This run uses the ASAP7 PDK with modified .lib files. The gates' delay, capacitance and power values were changed, so the results differ from those of the original ASAP7. The other PDK files (.lef, .gds, wire RC) are unchanged.

File: src/rtl/apb_pkg.sv
// Shared APB definitions: bus widths common to both ends of the bus and the
// completer state encoding.
package apb_pkg;

  localparam int unsigned APB_ADDR_W = 16;
  localparam int unsigned APB_DATA_W = 16;
  localparam int unsigned ERR_CNT_W  = 8;
  localparam int unsigned WAIT_CNT_W = 4;

  typedef enum logic [1:0] {
    IDLE,
    WAIT,
    RESP
  } apb_rsp_state_t;

endpackage

File: src/rtl/apb_resp_mem.sv
// Single-port synchronous RAM: one read or one write per cycle, registered read.
module apb_resp_mem #(
  parameter int unsigned DEPTH  = 256,
  parameter int unsigned DATA_W = 16
) (
  input  logic                     clk,
  input  logic                     i_we,
  input  logic                     i_re,
  input  logic [$clog2(DEPTH)-1:0] i_addr,
  input  logic [DATA_W-1:0]        i_wdata,
  output logic [DATA_W-1:0]        o_rdata
);

  logic [DATA_W-1:0] r_mem [DEPTH];
  logic [DATA_W-1:0] r_rdata;

  always_ff @(posedge clk) begin
    if (i_we) r_mem[i_addr] <= i_wdata;
    if (i_re) r_rdata <= r_mem[i_addr];
  end

  assign o_rdata = r_rdata;

endmodule

File: src/rtl/apb_mem_responder.sv
// APB completer for a word-addressed memory window with programmable wait
// states, PSLVERR on out-of-window addresses and a saturating error counter.
module apb_mem_responder
  import apb_pkg::*;
#(
  parameter int unsigned       ADDR_W      = APB_ADDR_W,
  parameter int unsigned       DATA_W      = APB_DATA_W,
  parameter int unsigned       DEPTH       = 256,
  parameter logic [ADDR_W-1:0] BASE_ADDR   = 'h1000,
  parameter int unsigned       WAIT_STATES = 1
) (
  input  logic                 clk,
  input  logic                 reset,
  input  logic [ADDR_W-1:0]    paddr,
  input  logic                 psel,
  input  logic                 penable,
  input  logic                 pwrite,
  input  logic [DATA_W-1:0]    pwdata,
  output logic [DATA_W-1:0]    prdata,
  output logic                 pready,
  output logic                 pslverr,
  output logic [ERR_CNT_W-1:0] err_cnt
);

  localparam int unsigned IDX_W = $clog2(DEPTH);
  // Window bounds carried one bit wider so a window ending at the top of the
  // address space does not wrap around to low addresses.
  localparam logic [ADDR_W:0]         WIN_LO  = {1'b0, BASE_ADDR};
  localparam logic [ADDR_W:0]         WIN_HI  = WIN_LO + (ADDR_W+1)'(DEPTH);
  localparam logic [WAIT_CNT_W-1:0]   WAIT_LD = WAIT_CNT_W'(WAIT_STATES);

  apb_rsp_state_t r_state, w_next;

  logic [WAIT_CNT_W-1:0] r_cnt;
  logic [IDX_W-1:0]      r_idx;
  logic                  r_wr;
  logic [DATA_W-1:0]     r_wdata;
  logic                  r_in_range;
  logic                  r_rd_valid;
  logic [ERR_CNT_W-1:0]  r_err_cnt;

  logic [ADDR_W:0]   w_paddr_x;
  logic              w_in_range;
  logic [IDX_W-1:0]  w_idx;
  logic              w_setup;
  logic              w_resp;
  logic              w_mem_we;
  logic              w_mem_re;
  logic [IDX_W-1:0]  w_mem_addr;
  logic [DATA_W-1:0] w_mem_rdata;

  assign w_paddr_x  = {1'b0, paddr};
  assign w_in_range = (w_paddr_x >= WIN_LO) && (w_paddr_x < WIN_HI);
  assign w_idx      = IDX_W'(paddr - BASE_ADDR);
  assign w_setup    = (r_state == IDLE) && psel && !penable;
  assign w_resp     = (r_state == RESP);

  always_ff @(posedge clk or negedge reset) begin
    if (!reset) r_state <= IDLE;
    else        r_state <= w_next;
  end

  always_comb begin
    w_next = r_state;
    unique case (r_state)
      IDLE: if (w_setup) w_next = (WAIT_STATES == 0) ? RESP : WAIT;
      WAIT: begin
        if (!psel)                             w_next = IDLE;
        else if (r_cnt == WAIT_CNT_W'(1))      w_next = RESP;
      end
      RESP:    w_next = IDLE;
      default: w_next = IDLE;
    endcase
  end

  always_ff @(posedge clk or negedge reset) begin
    if (!reset) begin
      r_cnt      <= '0;
      r_idx      <= '0;
      r_wr       <= 1'b0;
      r_wdata    <= '0;
      r_in_range <= 1'b0;
      r_rd_valid <= 1'b0;
      r_err_cnt  <= '0;
    end else begin
      if (w_setup) begin
        r_cnt      <= WAIT_LD;
        r_idx      <= w_idx;
        r_wr       <= pwrite;
        r_wdata    <= pwdata;
        r_in_range <= w_in_range;
        if (!pwrite) r_rd_valid <= w_in_range;
      end else if (r_state == WAIT) begin
        r_cnt <= r_cnt - WAIT_CNT_W'(1);
      end
      if (pslverr && (r_err_cnt != '1)) r_err_cnt <= r_err_cnt + ERR_CNT_W'(1);
    end
  end

  // The RAM read register is only loaded by in-window reads; r_rd_valid forces
  // zero after reset and after an out-of-window read without touching the RAM.
  assign w_mem_we   = w_resp && psel && penable && r_wr && r_in_range;
  assign w_mem_re   = w_setup && !pwrite && w_in_range;
  assign w_mem_addr = w_resp ? r_idx : w_idx;

  apb_resp_mem #(
    .DEPTH  (DEPTH),
    .DATA_W (DATA_W)
  ) u_mem (
    .clk     (clk),
    .i_we    (w_mem_we),
    .i_re    (w_mem_re),
    .i_addr  (w_mem_addr),
    .i_wdata (r_wdata),
    .o_rdata (w_mem_rdata)
  );

  assign prdata  = r_rd_valid ? w_mem_rdata : '0;
  assign pready  = w_resp;
  assign pslverr = w_resp && !r_in_range;
  assign err_cnt = r_err_cnt;

endmodule
File: config.mk
export PLATFORM = asap7
export DESIGN_NAME = apb_mem_responder
export DESIGN_NICKNAME = d
export VERILOG_FILES = /design/src/rtl/apb_pkg.sv /design/src/rtl/apb_resp_mem.sv /design/src/rtl/apb_mem_responder.sv
export SDC_FILE = /design/constraint.sdc
export NUM_CORES = 2
export LEC_CHECK = 0
export ABC_AREA = 0
export BUFFER_PORTS_ARGS = -buffer_cell BUFx2_ASAP7_75t_R
export CORE_MARGIN = 1.5
export CORE_UTILIZATION = 50
export CORNER = TC
export CTS_CLUSTER_DIAMETER = 5
export DETAILED_ROUTE_END_ITERATION = 10
export PLACE_DENSITY_LB_ADDON = 0.25
export SLEW_MARGIN = 20
export SYNTH_ARGS = -nofsm -noshare
export SYNTH_HDL_FRONTEND = slang
export SYNTH_SLANG_ARGS = --single-unit
export TC_NLDM_LIB_FILES = /design/modified/asap7sc7p5t_AO_RVT_TT_nldm_211120.lib /design/modified/asap7sc7p5t_INVBUF_RVT_TT_nldm_220122.lib /design/modified/asap7sc7p5t_OA_RVT_TT_nldm_211120.lib /design/modified/asap7sc7p5t_SIMPLE_RVT_TT_nldm_211120.lib /design/modified/asap7sc7p5t_SEQ_RVT_TT_nldm_220123.lib
export TNS_END_PERCENT = 10
File: constraint.sdc
# times in ps, capacitances in fF
create_clock -name clk -period 620 [get_ports clk]
set_clock_uncertainty 5 [all_clocks]
set_input_delay 0 -clock clk [delete_from_list [all_inputs] [get_ports clk]]
set_output_delay 0 -clock clk [all_outputs]
set_load 3 [all_outputs]
File: asap7_excerpts/config.mk
# Some lines of asap7/config.mk
# The design's config.mk overrides what is set with ?=.
export DONT_USE_CELLS          = *x1p*_ASAP7* *xp*_ASAP7*
export DONT_USE_CELLS          += SDF* ICG*
export IO_PLACER_H             ?= M4
export IO_PLACER_V             ?= M5
export PLACE_DENSITY ?= 0.60
export MIN_ROUTING_LAYER       ?= M2
export MIN_CLK_ROUTING_LAYER   ?= M4
export MAX_ROUTING_LAYER       ?= M7
File: asap7_excerpts/tech.lef
# Some lines of asap7/lef/asap7_tech_1x_201209.lef
LAYER M1
  TYPE ROUTING ;
  DIRECTION VERTICAL ;
  PITCH 0.036 ;
  WIDTH 0.018 ;
END M1
LAYER M2
  TYPE ROUTING ;
  DIRECTION HORIZONTAL ;
  WIDTH 0.018 ;
  PITCH 0.045 0.036 ;
END M2
LAYER M3
  TYPE ROUTING ;
  DIRECTION VERTICAL ;
  PITCH 0.036 ;
  WIDTH 0.018 ;
END M3
LAYER M4
  TYPE ROUTING ;
  DIRECTION HORIZONTAL ;
  PITCH 0.048 ;
  WIDTH 0.024 ;
END M4
LAYER M5
  TYPE ROUTING ;
  DIRECTION VERTICAL ;
  PITCH 0.048 ;
  WIDTH 0.024 ;
END M5
LAYER M6
  TYPE ROUTING ;
  DIRECTION HORIZONTAL ;
  PITCH 0.064 ;
  WIDTH 0.032 ;
END M6
LAYER M7
  TYPE ROUTING ;
  DIRECTION VERTICAL ;
  PITCH 0.064 ;
  WIDTH 0.032 ;
  TYPE ROUTING ;
  DIRECTION VERTICAL ;
END M7
# Some lines of asap7/lef/asap7sc7p5t_28_R_1x_220121a.lef
SITE asap7sc7p5t
  CLASS CORE ;
  SIZE 0.054 BY 0.270 ;
END asap7sc7p5t
File: asap7_excerpts/setRC.tcl
# Some lines of asap7/setRC.tcl
# Resistance in kohm and capacitance in fF, per um of wire. Final timing uses extracted values instead.
set_layer_rc -layer M2 -resistance 4.62311E-02 -capacitance 1.84542E-01
set_layer_rc -layer M3 -resistance 3.63251E-02 -capacitance 1.53955E-01
set_layer_rc -layer M4 -resistance 2.03083E-02 -capacitance 1.89434E-01
set_layer_rc -layer M5 -resistance 1.93005E-02 -capacitance 1.71593E-01
set_layer_rc -layer M6 -resistance 1.18619E-02 -capacitance 1.76146E-01
set_layer_rc -layer M7 -resistance 1.25311E-02 -capacitance 1.47030E-01
set_wire_rc -signal -resistance 3.23151E-02 -capacitance 1.73323E-01
set_wire_rc -clock -resistance 5.13971E-02 -capacitance 1.44549E-01
File: asap7_excerpts/modified/cells.lib
/* modified .lib: these are not the original PDK's values */
/* An excerpt, not the whole library; the values are the modified ones that the flow read. It holds,
   for a selection of cell families, the type with the most total area after synthesis. It also
   covers part of the worst setup path after synthesis. Delay tables are given for some arcs of that
   path, cut to the rows and columns near its slews and loads. Further tables are examples, with
   their first few index points only. All files have the units and conditions of the first. Other
   cells, attributes and tables are omitted. */
/* /design/modified/asap7sc7p5t_AO_RVT_TT_nldm_211120.lib (modified) */
library (asap7sc7p5t_AO_RVT_TT_nldm_211120) {
  delay_model : table_lookup;
  capacitive_load_unit (1,ff);
  leakage_power_unit : "1pW";
  time_unit : "1ps";
  voltage_unit : "1V";
  nom_voltage : 0.7;
  lu_table_template (delay_template_7x7_x1) {
    variable_1 : input_net_transition;
    variable_2 : total_output_net_capacitance;
  }
  power_lut_template (power_template_7x7_x1) {
    variable_1 : input_transition_time;
    variable_2 : total_output_net_capacitance;
  }
  cell (AOI21x1_ASAP7_75t_R) {
    area : 0.11664;
    leakage_power () {
      value : 133.307;
    }
    pin (Y) {
      direction : output;
      function : "(!A1 * !B) + (!A2 * !B)";
      timing () {
        related_pin : "A2";
        timing_sense : negative_unate;
        timing_type : combinational;
        cell_rise (delay_template_7x7_x1) {
          index_1 ("20, 40, 80");
          index_2 ("0.36, 0.72");
          values ( \
            "9.47652, 10.7284", \
            "11.9125, 13.4341", \
            "15.2338, 17.2689" \
          );
        }
      }
      internal_power () {
        related_pin : "B";
        when : "(!A1 * !A2)";
        rise_power (power_template_7x7_x1) {
          index_1 ("5, 10");
          index_2 ("0.36, 0.72");
          values ( \
            "0.261267, 0.265332", \
            "0.255349, 0.260406" \
          );
        }
      }
    }
    pin (A1) {
      direction : input;
      capacitance : 1.11252;
      rise_capacitance : 1.09883;
      fall_capacitance : 1.11252;
    }
    pin (A2) {
      direction : input;
      capacitance : 0.963289;
      rise_capacitance : 0.963289;
      fall_capacitance : 0.962465;
    }
    pin (B) {
      direction : input;
      capacitance : 1.13437;
      rise_capacitance : 1.13437;
      fall_capacitance : 1.1324;
    }
  }
}
/* /design/modified/asap7sc7p5t_INVBUF_RVT_TT_nldm_220122.lib (modified) */
library (asap7sc7p5t_INVBUF_RVT_TT_nldm_211120) {
  lu_table_template (delay_template_7x7_x1) {
    variable_1 : input_net_transition;
    variable_2 : total_output_net_capacitance;
  }
  cell (BUFx2_ASAP7_75t_R) {
    area : 0.0729;
    leakage_power () {
      value : 132.333;
    }
    pin (Y) {
      direction : output;
      function : "A";
    }
    pin (A) {
      direction : input;
      capacitance : 0.475508;
      rise_capacitance : 0.475508;
      fall_capacitance : 0.475465;
    }
  }
  cell (BUFx6f_ASAP7_75t_R) {
    area : 0.1458;
    pin (Y) {
      direction : output;
      function : "A";
      timing () {
        related_pin : "A";
        timing_sense : positive_unate;
        timing_type : combinational;
        cell_rise (delay_template_7x7_x1) {
          index_1 ("10, 20, 40");
          index_2 ("11.52, 23.04");
          values ( \
            "23.3259, 31.352", \
            "26.6368, 34.6557", \
            "31.793, 39.852" \
          );
        }
      }
    }
    pin (A) {
      direction : input;
      capacitance : 1.07055;
      rise_capacitance : 1.0695;
      fall_capacitance : 1.07055;
    }
  }
  cell (INVx1_ASAP7_75t_R) {
    area : 0.04374;
    leakage_power () {
      value : 38.3691;
    }
    pin (Y) {
      direction : output;
      function : "!A";
      timing () {
        related_pin : "A";
        timing_sense : negative_unate;
        timing_type : combinational;
        cell_rise (delay_template_7x7_x1) {
          index_1 ("5, 10, 20");
          index_2 ("0.72, 1.44, 2.88");
          values ( \
            "6.56179, 9.34919, 14.7967", \
            "8.26439, 11.0351, 16.4473", \
            "11.0135, 14.5052, 20.1064" \
          );
        }
      }
    }
    pin (A) {
      direction : input;
      capacitance : 0.663323;
      rise_capacitance : 0.663323;
      fall_capacitance : 0.663022;
    }
  }
}
/* /design/modified/asap7sc7p5t_OA_RVT_TT_nldm_211120.lib (modified) */
library (asap7sc7p5t_OA_RVT_TT_nldm_211120) {
  lu_table_template (delay_template_7x7_x1) {
    variable_1 : input_net_transition;
    variable_2 : total_output_net_capacitance;
  }
  cell (OA21x2_ASAP7_75t_R) {
    area : 0.10206;
    leakage_power () {
      value : 174.266;
    }
    pin (Y) {
      direction : output;
      function : "(A1 * B) + (A2 * B)";
      timing () {
        related_pin : "A1";
        timing_sense : positive_unate;
        timing_type : combinational;
        cell_rise (delay_template_7x7_x1) {
          index_1 ("5, 10, 20");
          index_2 ("1.44, 2.88, 5.76");
          values ( \
            "15.3555, 18.0403, 22.7002", \
            "16.4627, 19.1456, 23.7998", \
            "18.8725, 21.5148, 26.1771" \
          );
        }
      }
    }
    pin (A1) {
      direction : input;
      capacitance : 0.549137;
      rise_capacitance : 0.541674;
      fall_capacitance : 0.549137;
    }
    pin (A2) {
      direction : input;
      capacitance : 0.579042;
      rise_capacitance : 0.578085;
      fall_capacitance : 0.579042;
    }
    pin (B) {
      direction : input;
      capacitance : 0.566927;
      rise_capacitance : 0.566927;
      fall_capacitance : 0.55946;
    }
  }
}
/* /design/modified/asap7sc7p5t_SIMPLE_RVT_TT_nldm_211120.lib (modified) */
library (asap7sc7p5t_SIMPLE_RVT_TT_nldm_211120) {
  lu_table_template (delay_template_7x7_x1) {
    variable_1 : input_net_transition;
    variable_2 : total_output_net_capacitance;
  }
  power_lut_template (power_template_7x7_x1) {
    variable_1 : input_transition_time;
    variable_2 : total_output_net_capacitance;
  }
  cell (AND3x1_ASAP7_75t_R) {
    area : 0.08748;
    leakage_power () {
      value : 72.5472;
    }
    pin (Y) {
      direction : output;
      function : "(A * B * C)";
      timing () {
        related_pin : "C";
        timing_sense : positive_unate;
        timing_type : combinational;
        cell_rise (delay_template_7x7_x1) {
          index_1 ("10, 20, 40, 80");
          index_2 ("0.72, 1.44");
          values ( \
            "18.2133, 21.02", \
            "19.5268, 22.3262", \
            "21.7033, 24.5714", \
            "25.0366, 27.9649" \
          );
        }
      }
      internal_power () {
        related_pin : "C";
        rise_power (power_template_7x7_x1) {
          index_1 ("5, 10, 20");
          index_2 ("0.72, 1.44");
          values ( \
            "0.104803, 0.109375", \
            "0.101357, 0.105719", \
            "0.0962761, 0.100234" \
          );
        }
      }
    }
    pin (A) {
      direction : input;
      capacitance : 0.548472;
      rise_capacitance : 0.547865;
      fall_capacitance : 0.548472;
    }
    pin (B) {
      direction : input;
      capacitance : 0.514304;
      rise_capacitance : 0.514304;
      fall_capacitance : 0.503224;
    }
    pin (C) {
      direction : input;
      capacitance : 0.51363;
      rise_capacitance : 0.51363;
      fall_capacitance : 0.501528;
    }
  }
  cell (NAND2x1_ASAP7_75t_R) {
    area : 0.08748;
    leakage_power () {
      value : 62.0401;
    }
    pin (Y) {
      direction : output;
      function : "(!A) + (!B)";
    }
    pin (A) {
      direction : input;
      capacitance : 0.851557;
      rise_capacitance : 0.851557;
      fall_capacitance : 0.820415;
    }
    pin (B) {
      direction : input;
      capacitance : 0.851685;
      rise_capacitance : 0.850405;
      fall_capacitance : 0.851685;
    }
  }
  cell (NAND2x2_ASAP7_75t_R) {
    area : 0.1458;
    pin (Y) {
      direction : output;
      function : "(!A) + (!B)";
      timing () {
        related_pin : "B";
        timing_sense : negative_unate;
        timing_type : combinational;
        cell_fall (delay_template_7x7_x1) {
          index_1 ("10, 20, 40");
          index_2 ("2.88, 5.76, 11.52");
          values ( \
            "11.9349, 16.7376, 26.1749", \
            "15.133, 20.3846, 29.7319", \
            "19.4556, 26.6053, 37.5376" \
          );
        }
      }
    }
    pin (A) {
      direction : input;
      capacitance : 1.65296;
      rise_capacitance : 1.65296;
      fall_capacitance : 1.58888;
    }
    pin (B) {
      direction : input;
      capacitance : 1.75399;
      rise_capacitance : 1.7528;
      fall_capacitance : 1.75399;
    }
  }
  cell (NOR2x1_ASAP7_75t_R) {
    area : 0.08748;
    leakage_power () {
      value : 96.8341;
    }
    pin (Y) {
      direction : output;
      function : "(!A * !B)";
      timing () {
        related_pin : "A";
        timing_sense : negative_unate;
        timing_type : combinational;
        cell_rise (delay_template_7x7_x1) {
          index_1 ("5, 10");
          index_2 ("0.72, 1.44, 2.88");
          values ( \
            "9.97086, 12.985, 18.923", \
            "11.5862, 14.6242, 20.593" \
          );
        }
      }
    }
    pin (A) {
      direction : input;
      capacitance : 0.841142;
      rise_capacitance : 0.809544;
      fall_capacitance : 0.841142;
    }
    pin (B) {
      direction : input;
      capacitance : 0.854431;
      rise_capacitance : 0.854431;
      fall_capacitance : 0.852356;
    }
  }
  cell (OR4x1_ASAP7_75t_R) {
    area : 0.10206;
    leakage_power () {
      value : 84.3856;
    }
    pin (Y) {
      direction : output;
      function : "(A) + (B) + (C) + (D)";
      timing () {
        related_pin : "A";
        timing_sense : positive_unate;
        timing_type : combinational;
        cell_rise (delay_template_7x7_x1) {
          index_1 ("5, 10, 20");
          index_2 ("0.72, 1.44");
          values ( \
            "14.7112, 18.0528", \
            "16.5586, 19.8844", \
            "19.7359, 23.0636" \
          );
        }
      }
    }
    pin (A) {
      direction : input;
      capacitance : 0.536558;
      rise_capacitance : 0.536558;
      fall_capacitance : 0.533248;
    }
    pin (B) {
      direction : input;
      capacitance : 0.496669;
      rise_capacitance : 0.486967;
      fall_capacitance : 0.496669;
    }
    pin (C) {
      direction : input;
      capacitance : 0.492999;
      rise_capacitance : 0.483326;
      fall_capacitance : 0.492999;
    }
    pin (D) {
      direction : input;
      capacitance : 0.510509;
      rise_capacitance : 0.499313;
      fall_capacitance : 0.510509;
    }
  }
  cell (TIEHIx1_ASAP7_75t_R) {
    area : 0.04374;
    leakage_power () {
      value : 0.771613;
    }
    pin (H) {
      direction : output;
      function : "1";
    }
  }
  cell (XNOR2x2_ASAP7_75t_R) {
    area : 0.16038;
    leakage_power () {
      value : 167.941;
    }
    pin (Y) {
      direction : output;
      function : "(A * B) + (!A * !B)";
      timing () {
        related_pin : "A";
        timing_sense : positive_unate;
        timing_type : combinational;
        when : "B";
        cell_rise (delay_template_7x7_x1) {
          index_1 ("5, 10");
          index_2 ("1.44, 2.88, 5.76");
          values ( \
            "16.3112, 19.0639, 23.7913", \
            "17.1712, 19.9236, 24.6519" \
          );
        }
      }
    }
    pin (A) {
      direction : input;
      capacitance : 0.914296;
      rise_capacitance : 0.910289;
      fall_capacitance : 0.914296;
    }
    pin (B) {
      direction : input;
      capacitance : 0.883927;
      rise_capacitance : 0.883927;
      fall_capacitance : 0.785624;
    }
  }
}
/* /design/modified/asap7sc7p5t_SEQ_RVT_TT_nldm_220123.lib (modified) */
library (asap7sc7p5t_SEQ_RVT_TT_nldm_220123) {
  lu_table_template (delay_template_7x7) {
    variable_1 : input_net_transition;
    variable_2 : total_output_net_capacitance;
  }
  power_lut_template (passive_power_template_7x1) {
    variable_1 : input_transition_time;
  }
  cell (DFFASRHQNx1_ASAP7_75t_R) {
    area : 0.37908;
    pin (QN) {
      direction : output;
      function : "IQN";
      timing () {
        related_pin : "CLK";
        timing_sense : non_unate;
        timing_type : rising_edge;
        cell_fall (delay_template_7x7) {
          index_1 ("5, 10");
          index_2 ("1.44, 2.88, 5.76, 11.52");
          values ( \
            "40.1118, 46.3791, 55.6453, 70.5594", \
            "41.302, 47.5723, 56.8384, 71.7559" \
          );
        }
      }
    }
    pin (CLK) {
      direction : input;
      capacitance : 0.513818;
      rise_capacitance : 0.513818;
      fall_capacitance : 0.511817;
    }
    pin (D) {
      direction : input;
      capacitance : 0.623464;
      rise_capacitance : 0.623464;
      fall_capacitance : 0.620218;
    }
    pin (RESETN) {
      direction : input;
      capacitance : 0.821167;
      rise_capacitance : 0.821167;
      fall_capacitance : 0.81843;
    }
    pin (SETN) {
      direction : input;
      capacitance : 1.19819;
      rise_capacitance : 1.19574;
      fall_capacitance : 1.19819;
    }
    ff (IQN,IQNN) {
      clear : "!SETN";
      clocked_on : "CLK";
      next_state : "!D";
      preset : "!RESETN";
    }
  }
  cell (DFFHQNx1_ASAP7_75t_R) {
    area : 0.2916;
    leakage_power () {
      value : 220.548;
    }
    pin (QN) {
      direction : output;
      function : "IQN";
    }
    pin (CLK) {
      direction : input;
      capacitance : 0.526957;
      rise_capacitance : 0.526658;
      fall_capacitance : 0.526957;
      internal_power () {
        when : "(!D * !QN)";
        fall_power (passive_power_template_7x1) {
          index_1 ("5, 10");
          values ( \
            "0.694343, 0.69019" \
          );
        }
      }
    }
    pin (D) {
      direction : input;
      capacitance : 0.620292;
      rise_capacitance : 0.620292;
      fall_capacitance : 0.616834;
    }
    ff (IQN,IQNN) {
      clocked_on : "CLK";
      next_state : "!D";
    }
  }
}
# results with the modified .lib
# After elaboration in Yosys (flattened, before gate mapping)

Memories as Yosys holds them, arrays and structs flattened. A register that Yosys moved wholly into a read port is not among the register bits.
Index checks and enable logic that the tools add are counted.

Flip-flop bits (word level): 41
RAM bits: 4096
Output and inout bits: 26
Memories kept: 1
Logic and storage cells: 49

Mux-type cells: 10
$lt $le $gt $ge: 2
Bitwise logic cells: 1
$add $sub $neg: 3
Reductions and logical operators: 18
Equal/unequal tests: 6

Memory list:

| memory      | depth | bits a word | read ports | clocked after Yosys merged registers in | wr ports | RTL line           | text |
|---|---|---|---|---|---|---|---|
| u_mem.r_mem | 256   | 16          | 1          | 1                                       | 1        | apb_resp_mem.sv:14 | `logic [DATA_W-1:0] r_mem [DEPTH];` |

Operators with widths:

| operator                                                                              | number |
|---|---|
| 16-bit by 13-bit greater-or-equal comparator with 1-bit output, second input constant | 1 |
| 16-bit by 13-bit < comparator with 1-bit output, second input constant                | 1 |
| 16-bit 2-to-1 mux                                                                     | 1 |
| 1-bit logical AND                                                                     | 11 |
| 8-bit by 1-bit adder with 8-bit output, second input constant                         | 1 |
| 4-bit 2-to-1 mux                                                                      | 2 |
| 8-bit 2-to-1 mux                                                                      | 1 |
| 8-bit inequality test, second input constant                                          | 1 |
| 8-bit by 1-bit subtractor with 8-bit output, second input constant                    | 1 |
| 2-bit 2-to-1 mux                                                                      | 3 |
| 4-bit by 1-bit equality test with 1-bit output, second input constant                 | 1 |
| 2-bit case mux with 2 select lines                                                    | 1 |
| 2-bit AND reduction                                                                   | 2 |
| 4-bit by 1-bit subtractor with 4-bit output, second input constant                    | 1 |
| 1-bit zero test                                                                       | 3 |
| 3-bit inequality test, second input constant                                          | 1 |
| 2-bit by 1-bit equality test with 1-bit output, second input constant                 | 1 |
| 2-bit equality test, second input constant                                            | 1 |
| 2-bit zero test                                                                       | 1 |
| 1-bit 2-to-1 mux                                                                      | 2 |
| 2-bit inequality test, second input constant                                          | 1 |
| 2-bit nonzero test                                                                    | 1 |
| 1-bit NOT                                                                             | 1 |

# Longest topological paths before layout

Depth after elaboration: 7
Mapped depth: 13
Mapped depth without buffers: 10

# Cells and area by module

A second synthesis with hierarchy kept.

Cell total of the unflattened synthesis: 22386
Area total of the unflattened synthesis: 2771.585 µm²

By module, submodules not included:

| module            | cells an instance | sequential area each (µm²) | instances | area each (µm²) |
|---|---|---|---|---|
| apb_resp_mem      | 22161             | 1199.059                   | 1         | 2741.011 |
| apb_mem_responder | 225               | 15.542                     | 1         | 30.574 |

# Worst setup path before layout

Ideal clock, no wire load.

Path type: reg2reg
Start: register r_state[0]
End: memory u_mem.r_mem[211][10]
Arrival: 324.0 ps
Setup time: 14.0 ps
Path buffers: 5
Path slack: 277.0 ps
Cell stages (with the launch flop): 12
Cell sequence: DFFASRHQNx1 -> BUFx6f -> NAND2x2 -> AO21x1 -> AND3x1 -> BUFx3 -> AND3x1 -> BUFx3 -> BUFx6f -> NAND2x2 -> BUFx3 -> AOI21x1

Word-level cells in the longest chain between the ends: 7

RTL lines:

| what                                   | RTL line                 | text |
|---|---|---|
| start: declaration                     | apb_mem_responder.sv:32  | `apb_rsp_state_t r_state, w_next;` |
| start signal: assignment               | apb_mem_responder.sv:60  | `else r_state <= w_next;` |
| 2-bit equality test *                  | apb_mem_responder.sv:56  | `assign w_resp = (r_state == RESP);` |
| 1-bit logical AND (4 in a row)         | apb_mem_responder.sv:102 | `assign w_mem_we = w_resp && psel && penable && r_wr && r_in_range;` |
| 1-bit 2-to-1 mux                       | apb_resp_mem.sv:18       | `if (i_we) r_mem[i_addr] <= i_wdata;` |
| 1-bit 2-to-1 mux (implied by the code) | apb_resp_mem.sv:18       |  |
| end: declaration                       | apb_resp_mem.sv:14       |  |

Every way passes the cells marked *; elsewhere a longest branch is shown, timed or not.

# Worst setup path after layout

Start: register r_state[1]
End: memory u_mem.r_mem[133][13]

The elaborated chain is that of the path after synthesis.

# Cells and area after synthesis, for the excerpt's cell types

Instances and area:

| cell type                     | number | area of all instances (µm²) |
|---|---|---|
| DFFHQNx1                      | 4112   | 1199.059 |
| AOI21x1                       | 3331   | 388.528 |
| AND3x1                        | 3360   | 293.933 |
| OA21x2                        | 2591   | 264.437 |
| BUFx2                         | 1569   | 114.380 |
| NAND2x1                       | 653    | 57.124 |
| INVx1                         | 1059   | 46.321 |
| OR4x1                         | 417    | 42.559 |
| NAND2x2                       | 219    | 31.930 |
| BUFx6f                        | 126    | 18.371 |
| DFFASRHQNx1                   | 41     | 15.542 |
| NOR2x1                        | 42     | 3.674 |
| XNOR2x2                       | 7      | 1.123 |
| TIEHIx1                       | 1      | 0.044 |
| types not in the excerpt (24) | 2753   | 366.395 |
| total                         | 20281  | 2843.421 |

# Worst setup path after synthesis, arc by arc

Ideal clock, no wire load.

Path type: reg2reg
Clock arrival at the launching flip-flop: 0.0 ps

Arcs:

| cell type   | timing arc | edges        | slew at the input (ps) | fanout | load capacitance (fF) | cell delay (ps) | arrival at the output (ps) |
|---|---|---|---|---|---|---|---|
| DFFASRHQNx1 | CLK -> QN  | rise -> fall | 0.0                    | 2      | 2.96                  | 45.4            | 45.4 |
| BUFx6f      | A -> Y     | fall -> fall | 26.7                   | 10     | 6.32                  | 26.2            | 71.6 |
| NAND2x2     | B -> Y     | fall -> rise | 12.4                   | 8      | 7.46                  | 26.8            | 98.4 |
| AO21x1      | A2 -> Y    | rise -> rise | 46.9                   | 4      | 2.99                  | 27.5            | 125.9 |
| AND3x1      | C -> Y     | rise -> rise | 23.4                   | 1      | 0.56                  | 19.3            | 145.2 |
| BUFx3       | A -> Y     | rise -> rise | 8.8                    | 10     | 5.79                  | 23.6            | 168.8 |
| AND3x1      | C -> Y     | rise -> rise | 21.3                   | 1      | 0.56                  | 19.0            | 187.8 |
| BUFx3       | A -> Y     | rise -> rise | 9.1                    | 7      | 8.17                  | 27.0            | 214.8 |
| BUFx6f      | A -> Y     | rise -> rise | 28.2                   | 10     | 17.53                 | 32.9            | 247.7 |
| NAND2x2     | B -> Y     | rise -> fall | 30.6                   | 10     | 7.74                  | 27.2            | 274.9 |
| BUFx3       | A -> Y     | fall -> fall | 35.7                   | 10     | 9.62                  | 37.9            | 312.8 |
| AOI21x1     | A2 -> Y    | fall -> rise | 26.6                   | 1      | 0.62                  | 11.2            | 324.0 |

Arrival: 324.0 ps
Required time: 601.0 ps
Path slack: 277.0 ps

# results with the modified .lib
==> results.md <==
* Die height at 78.4 um
* Nets@finish at 19826
* Sw Pwr at 7.10 mW
* Fin Hold WS at 31.1 ps
* Clk root buf: BUFx16f
* Fillers at 26362
* Power share of the clock group at 53.8%
* DR WL/cell at 3.90 um
* H-tree levels at 6
* Area of the multi-input gates at 1390 sq um
* Async SR Flop Fraction at 0.987%
* Residual DRC count at 0
* Floorplan core area at 5660 sq um
* Tot Pwr at 30.7 mW
* Synth Area per Inst at 0.140 sq um
* CP Class: reg -> reg
* Iteration count of the initial detailed-routing pass at 8
* Lkg Pwr at 3080 nW
* Crit-path slowest cell: NAND2x2
* CP arrival at 682 ps
* Die width at 78.4 um
* Antenna Nets Post-Route at 0
* Num CTS Buffers at 551
* Clock Path Buffers at 4
* GR Util All Layers at 15.5%
* Crit path top cell by count: NAND2x2
* Worst-margin pin slew at 268 ps
* Clock latency on the worst-skew pair at 159 ps
* HPWL after DPL at 52600 um
* Detailed-route via count at 206135
* First-pass GRT wire length at 117000 um
* Post-CTS sizing at 0
* P per Cell Area at 9830 nW/um^2
* CP top delay family: simple AND/OR/NAND/NOR gates
* Max Fclk at 1790 MHz
* Synthesis Warnings at 1
* Sequential cell area at 1210 sq um
* Synth Flop Type: DFFHQNx1
* CTS clock-pin slew for the worst setup and hold paths at 12 ps
* Clk sinks at 4153
* Seq/Total Area, Yosys at 42.7%
* Placed cell area at 2780 sq um
* CTS tree: built
* Worst-case vdd ir drop at 0.00698 V
* RSZ-0062 raised after global routing: false
* Rel. slew slack at 16.3%
* MaxCap Viol Count at 0
* Register bit count reported by yosys at 4153
* Netlist cell types at 38
* CP cell instances: INVx2 -> NAND2x2 -> AO21x1 -> AOI21x1 -> BUFx2 -> BUFx3 -> AND2x2 -> BUFx6f -> NAND2x2 -> OA21x2
* Fin crit share at 90.1%
* Number of global-route vias before repair at 173659
* Final core occ at 55.3%
* Setup bufs post-CTS at 0
* Crit path launch type: flop
* Pin count of the biggest net entering global routing at 81
* N_diodes at 0
* Initial Utilization at 50.3%
* Final setup violation count at 0
* IO Pins at 63
* Fin crit period at 558 ps
* Status: complete, no violations
* Routability-driven placement congestion ratio at 0.610
* Post-CTS Hold Buffers at 296
* Share of layout cells above drive strength 1 at 25.8%
* Die area at 6150 sq um
* Slowest stage delay, CP at 125 ps
* Setup tns final at 0 ps
* Logic pwr share at 14.3%
* Core Rows at 278
* Area growth syn-to-layout at 10.0%
* Port bufs at 62
* Cell Area, Synth at 2840 sq um
* Final hold vios at 0
* Gr ovfl total at 0
* Worst setup EP type: flop
* Post-Route WL at 82700 um
* Part of the power in registers at 31.9%
* Switch share at 23.1%
* CP required at 744 ps
* Design area at 3130 sq um
* CP bufs+invs at 4
* Pins Over Slew Limit at 0
* Drt via density at 9.72
* Hold Crit Class: reg -> reg
* Cells after Synth at 20281
* Crit-path max FO at 57
* Iter 0 DRT Violations at 4383
* Internal power at 23.6 mW
[registers in the layout (all words and copies together) (netlist names)]
name and flops:
u_mem.r_mem 4096, r_state 2, u_mem.o_rdata 16, r_idx 8, r_in_range 1, r_rd_valid 1
r_wr 1, r_wdata 16, r_cnt 4, err_cnt 8
[cells in the final DEF (no fill, tap or decap), types with 16 or more instances in the layout]
master,n
AO22x1,195
BUFx24,628
INVx4,71
OAI22x1,1532
AOI21x1,3331
BUFx3,601
BUFx6f,318
DFFASRHQNx1,41
TIEHIx1,41
AO21x1,216
INVx1,1056
INVx5,44
NAND2x2,219
AND3x1,3360
INVx2,67
OR4x1,417
BUFx2,359
AND2x2,21
CKINVDCx5p33,21
INVx6,31
OA21x2,2591
BUFx16f,16
OA31x2,145
DFFHQNx1,4112
NOR2x1,40
NAND2x1,653
[metrics by stage]
stage               std cells  setup WS [ps]
floorplan               20321            277
global placement        19899            112
detailed placement      19905            105
CTS                     21206           99.9
global route            21217           65.6
finish                  21217           61.6
[path summary, 6_finish.rpt]
check	to	start	depth (start not counted)	slack, ps
max reg2reg	u_mem.r_mem[133][13]$_DFFE_PP_	r_state[1]$_DFFE_PN0P_	10	62
min reg2reg	u_mem.r_mem[157][4]$_DFFE_PP_	u_mem.r_mem[157][4]$_DFFE_PP_	1	31
max in group asynchronous	r_wdata[0]$_DFFE_PN0P_	reset	13	434
max	u_mem.r_mem[133][13]$_DFFE_PP_	r_state[1]$_DFFE_PN0P_	10	62
min in group asynchronous	err_cnt[1]$_DFFE_PN0P_	reset	12	48
min	u_mem.r_mem[157][4]$_DFFE_PP_	u_mem.r_mem[157][4]$_DFFE_PP_	1	31
[area by class of cell]
type                            instances  share of cell area (%)
Clock buffer                          733                    9.21
Clock inverter                        272                    1.23
Inverter                             1062                    1.49
Multi-Input combinational cell      12787                    44.5
Sequential cell                      4153                    38.8
Tap cell                              976                   0.910
Tie cell                               41                  0.0573
Timing Repair Buffer                 1193                    3.76
[Yosys cell counts (all sizes together), types with 44 or more instances]
cell type,number,area share (%)
OA31,145,1.1
OR4,417,1.5
AOI21,3331,14
INV,1062,1.6
DFFHQN,4112,42
AO22,195,0.90
NAND2,872,3.1
AND3,3360,10
NOR2,44,0.14
OAI22,1532,7.9
BUF,2278,6.7
OA21,2591,9.3
AO21,218,0.67
[cells by family (layout without fill, tap and decap cells)]
kind of cell,after synthesis,in the layout,share of synthesized area [%]
AO/OA/AOI/OAI,8037,8037,33.7
XOR/XNOR,7,7,0.0395
buffers and inverters,3340,3260,8.31
flip-flops,4153,4153,42.7
other,1,41,0.00154
AND/OR/NAND/NOR,4743,4743,15.3
[power by group through the flow]
stage | registers (mW) | logic, mW | clock network [mW]
finish | 9.80 | 4.41 | 16.5
global route | 9.80 | 4.49 | 16.9
detailed placement | 10.1 | 4.22 | 0
CTS | 9.81 | 4.30 | 16.5
global placement | 10.1 | 4.20 | 0
floorplan | 9.97 | 3.39 | 0
[metal layers]
layer	track usage [%]	vias up	routed length [um]
M7	0.0240	-	14
M6	0.0876	4	75
M5	2.79	36	2310
M4	4.66	1513	11800
M3	31.2	16556	40000
M2	36.6	116933	28500
M1	-	71093	-
(Power assumes the default switching activity.)
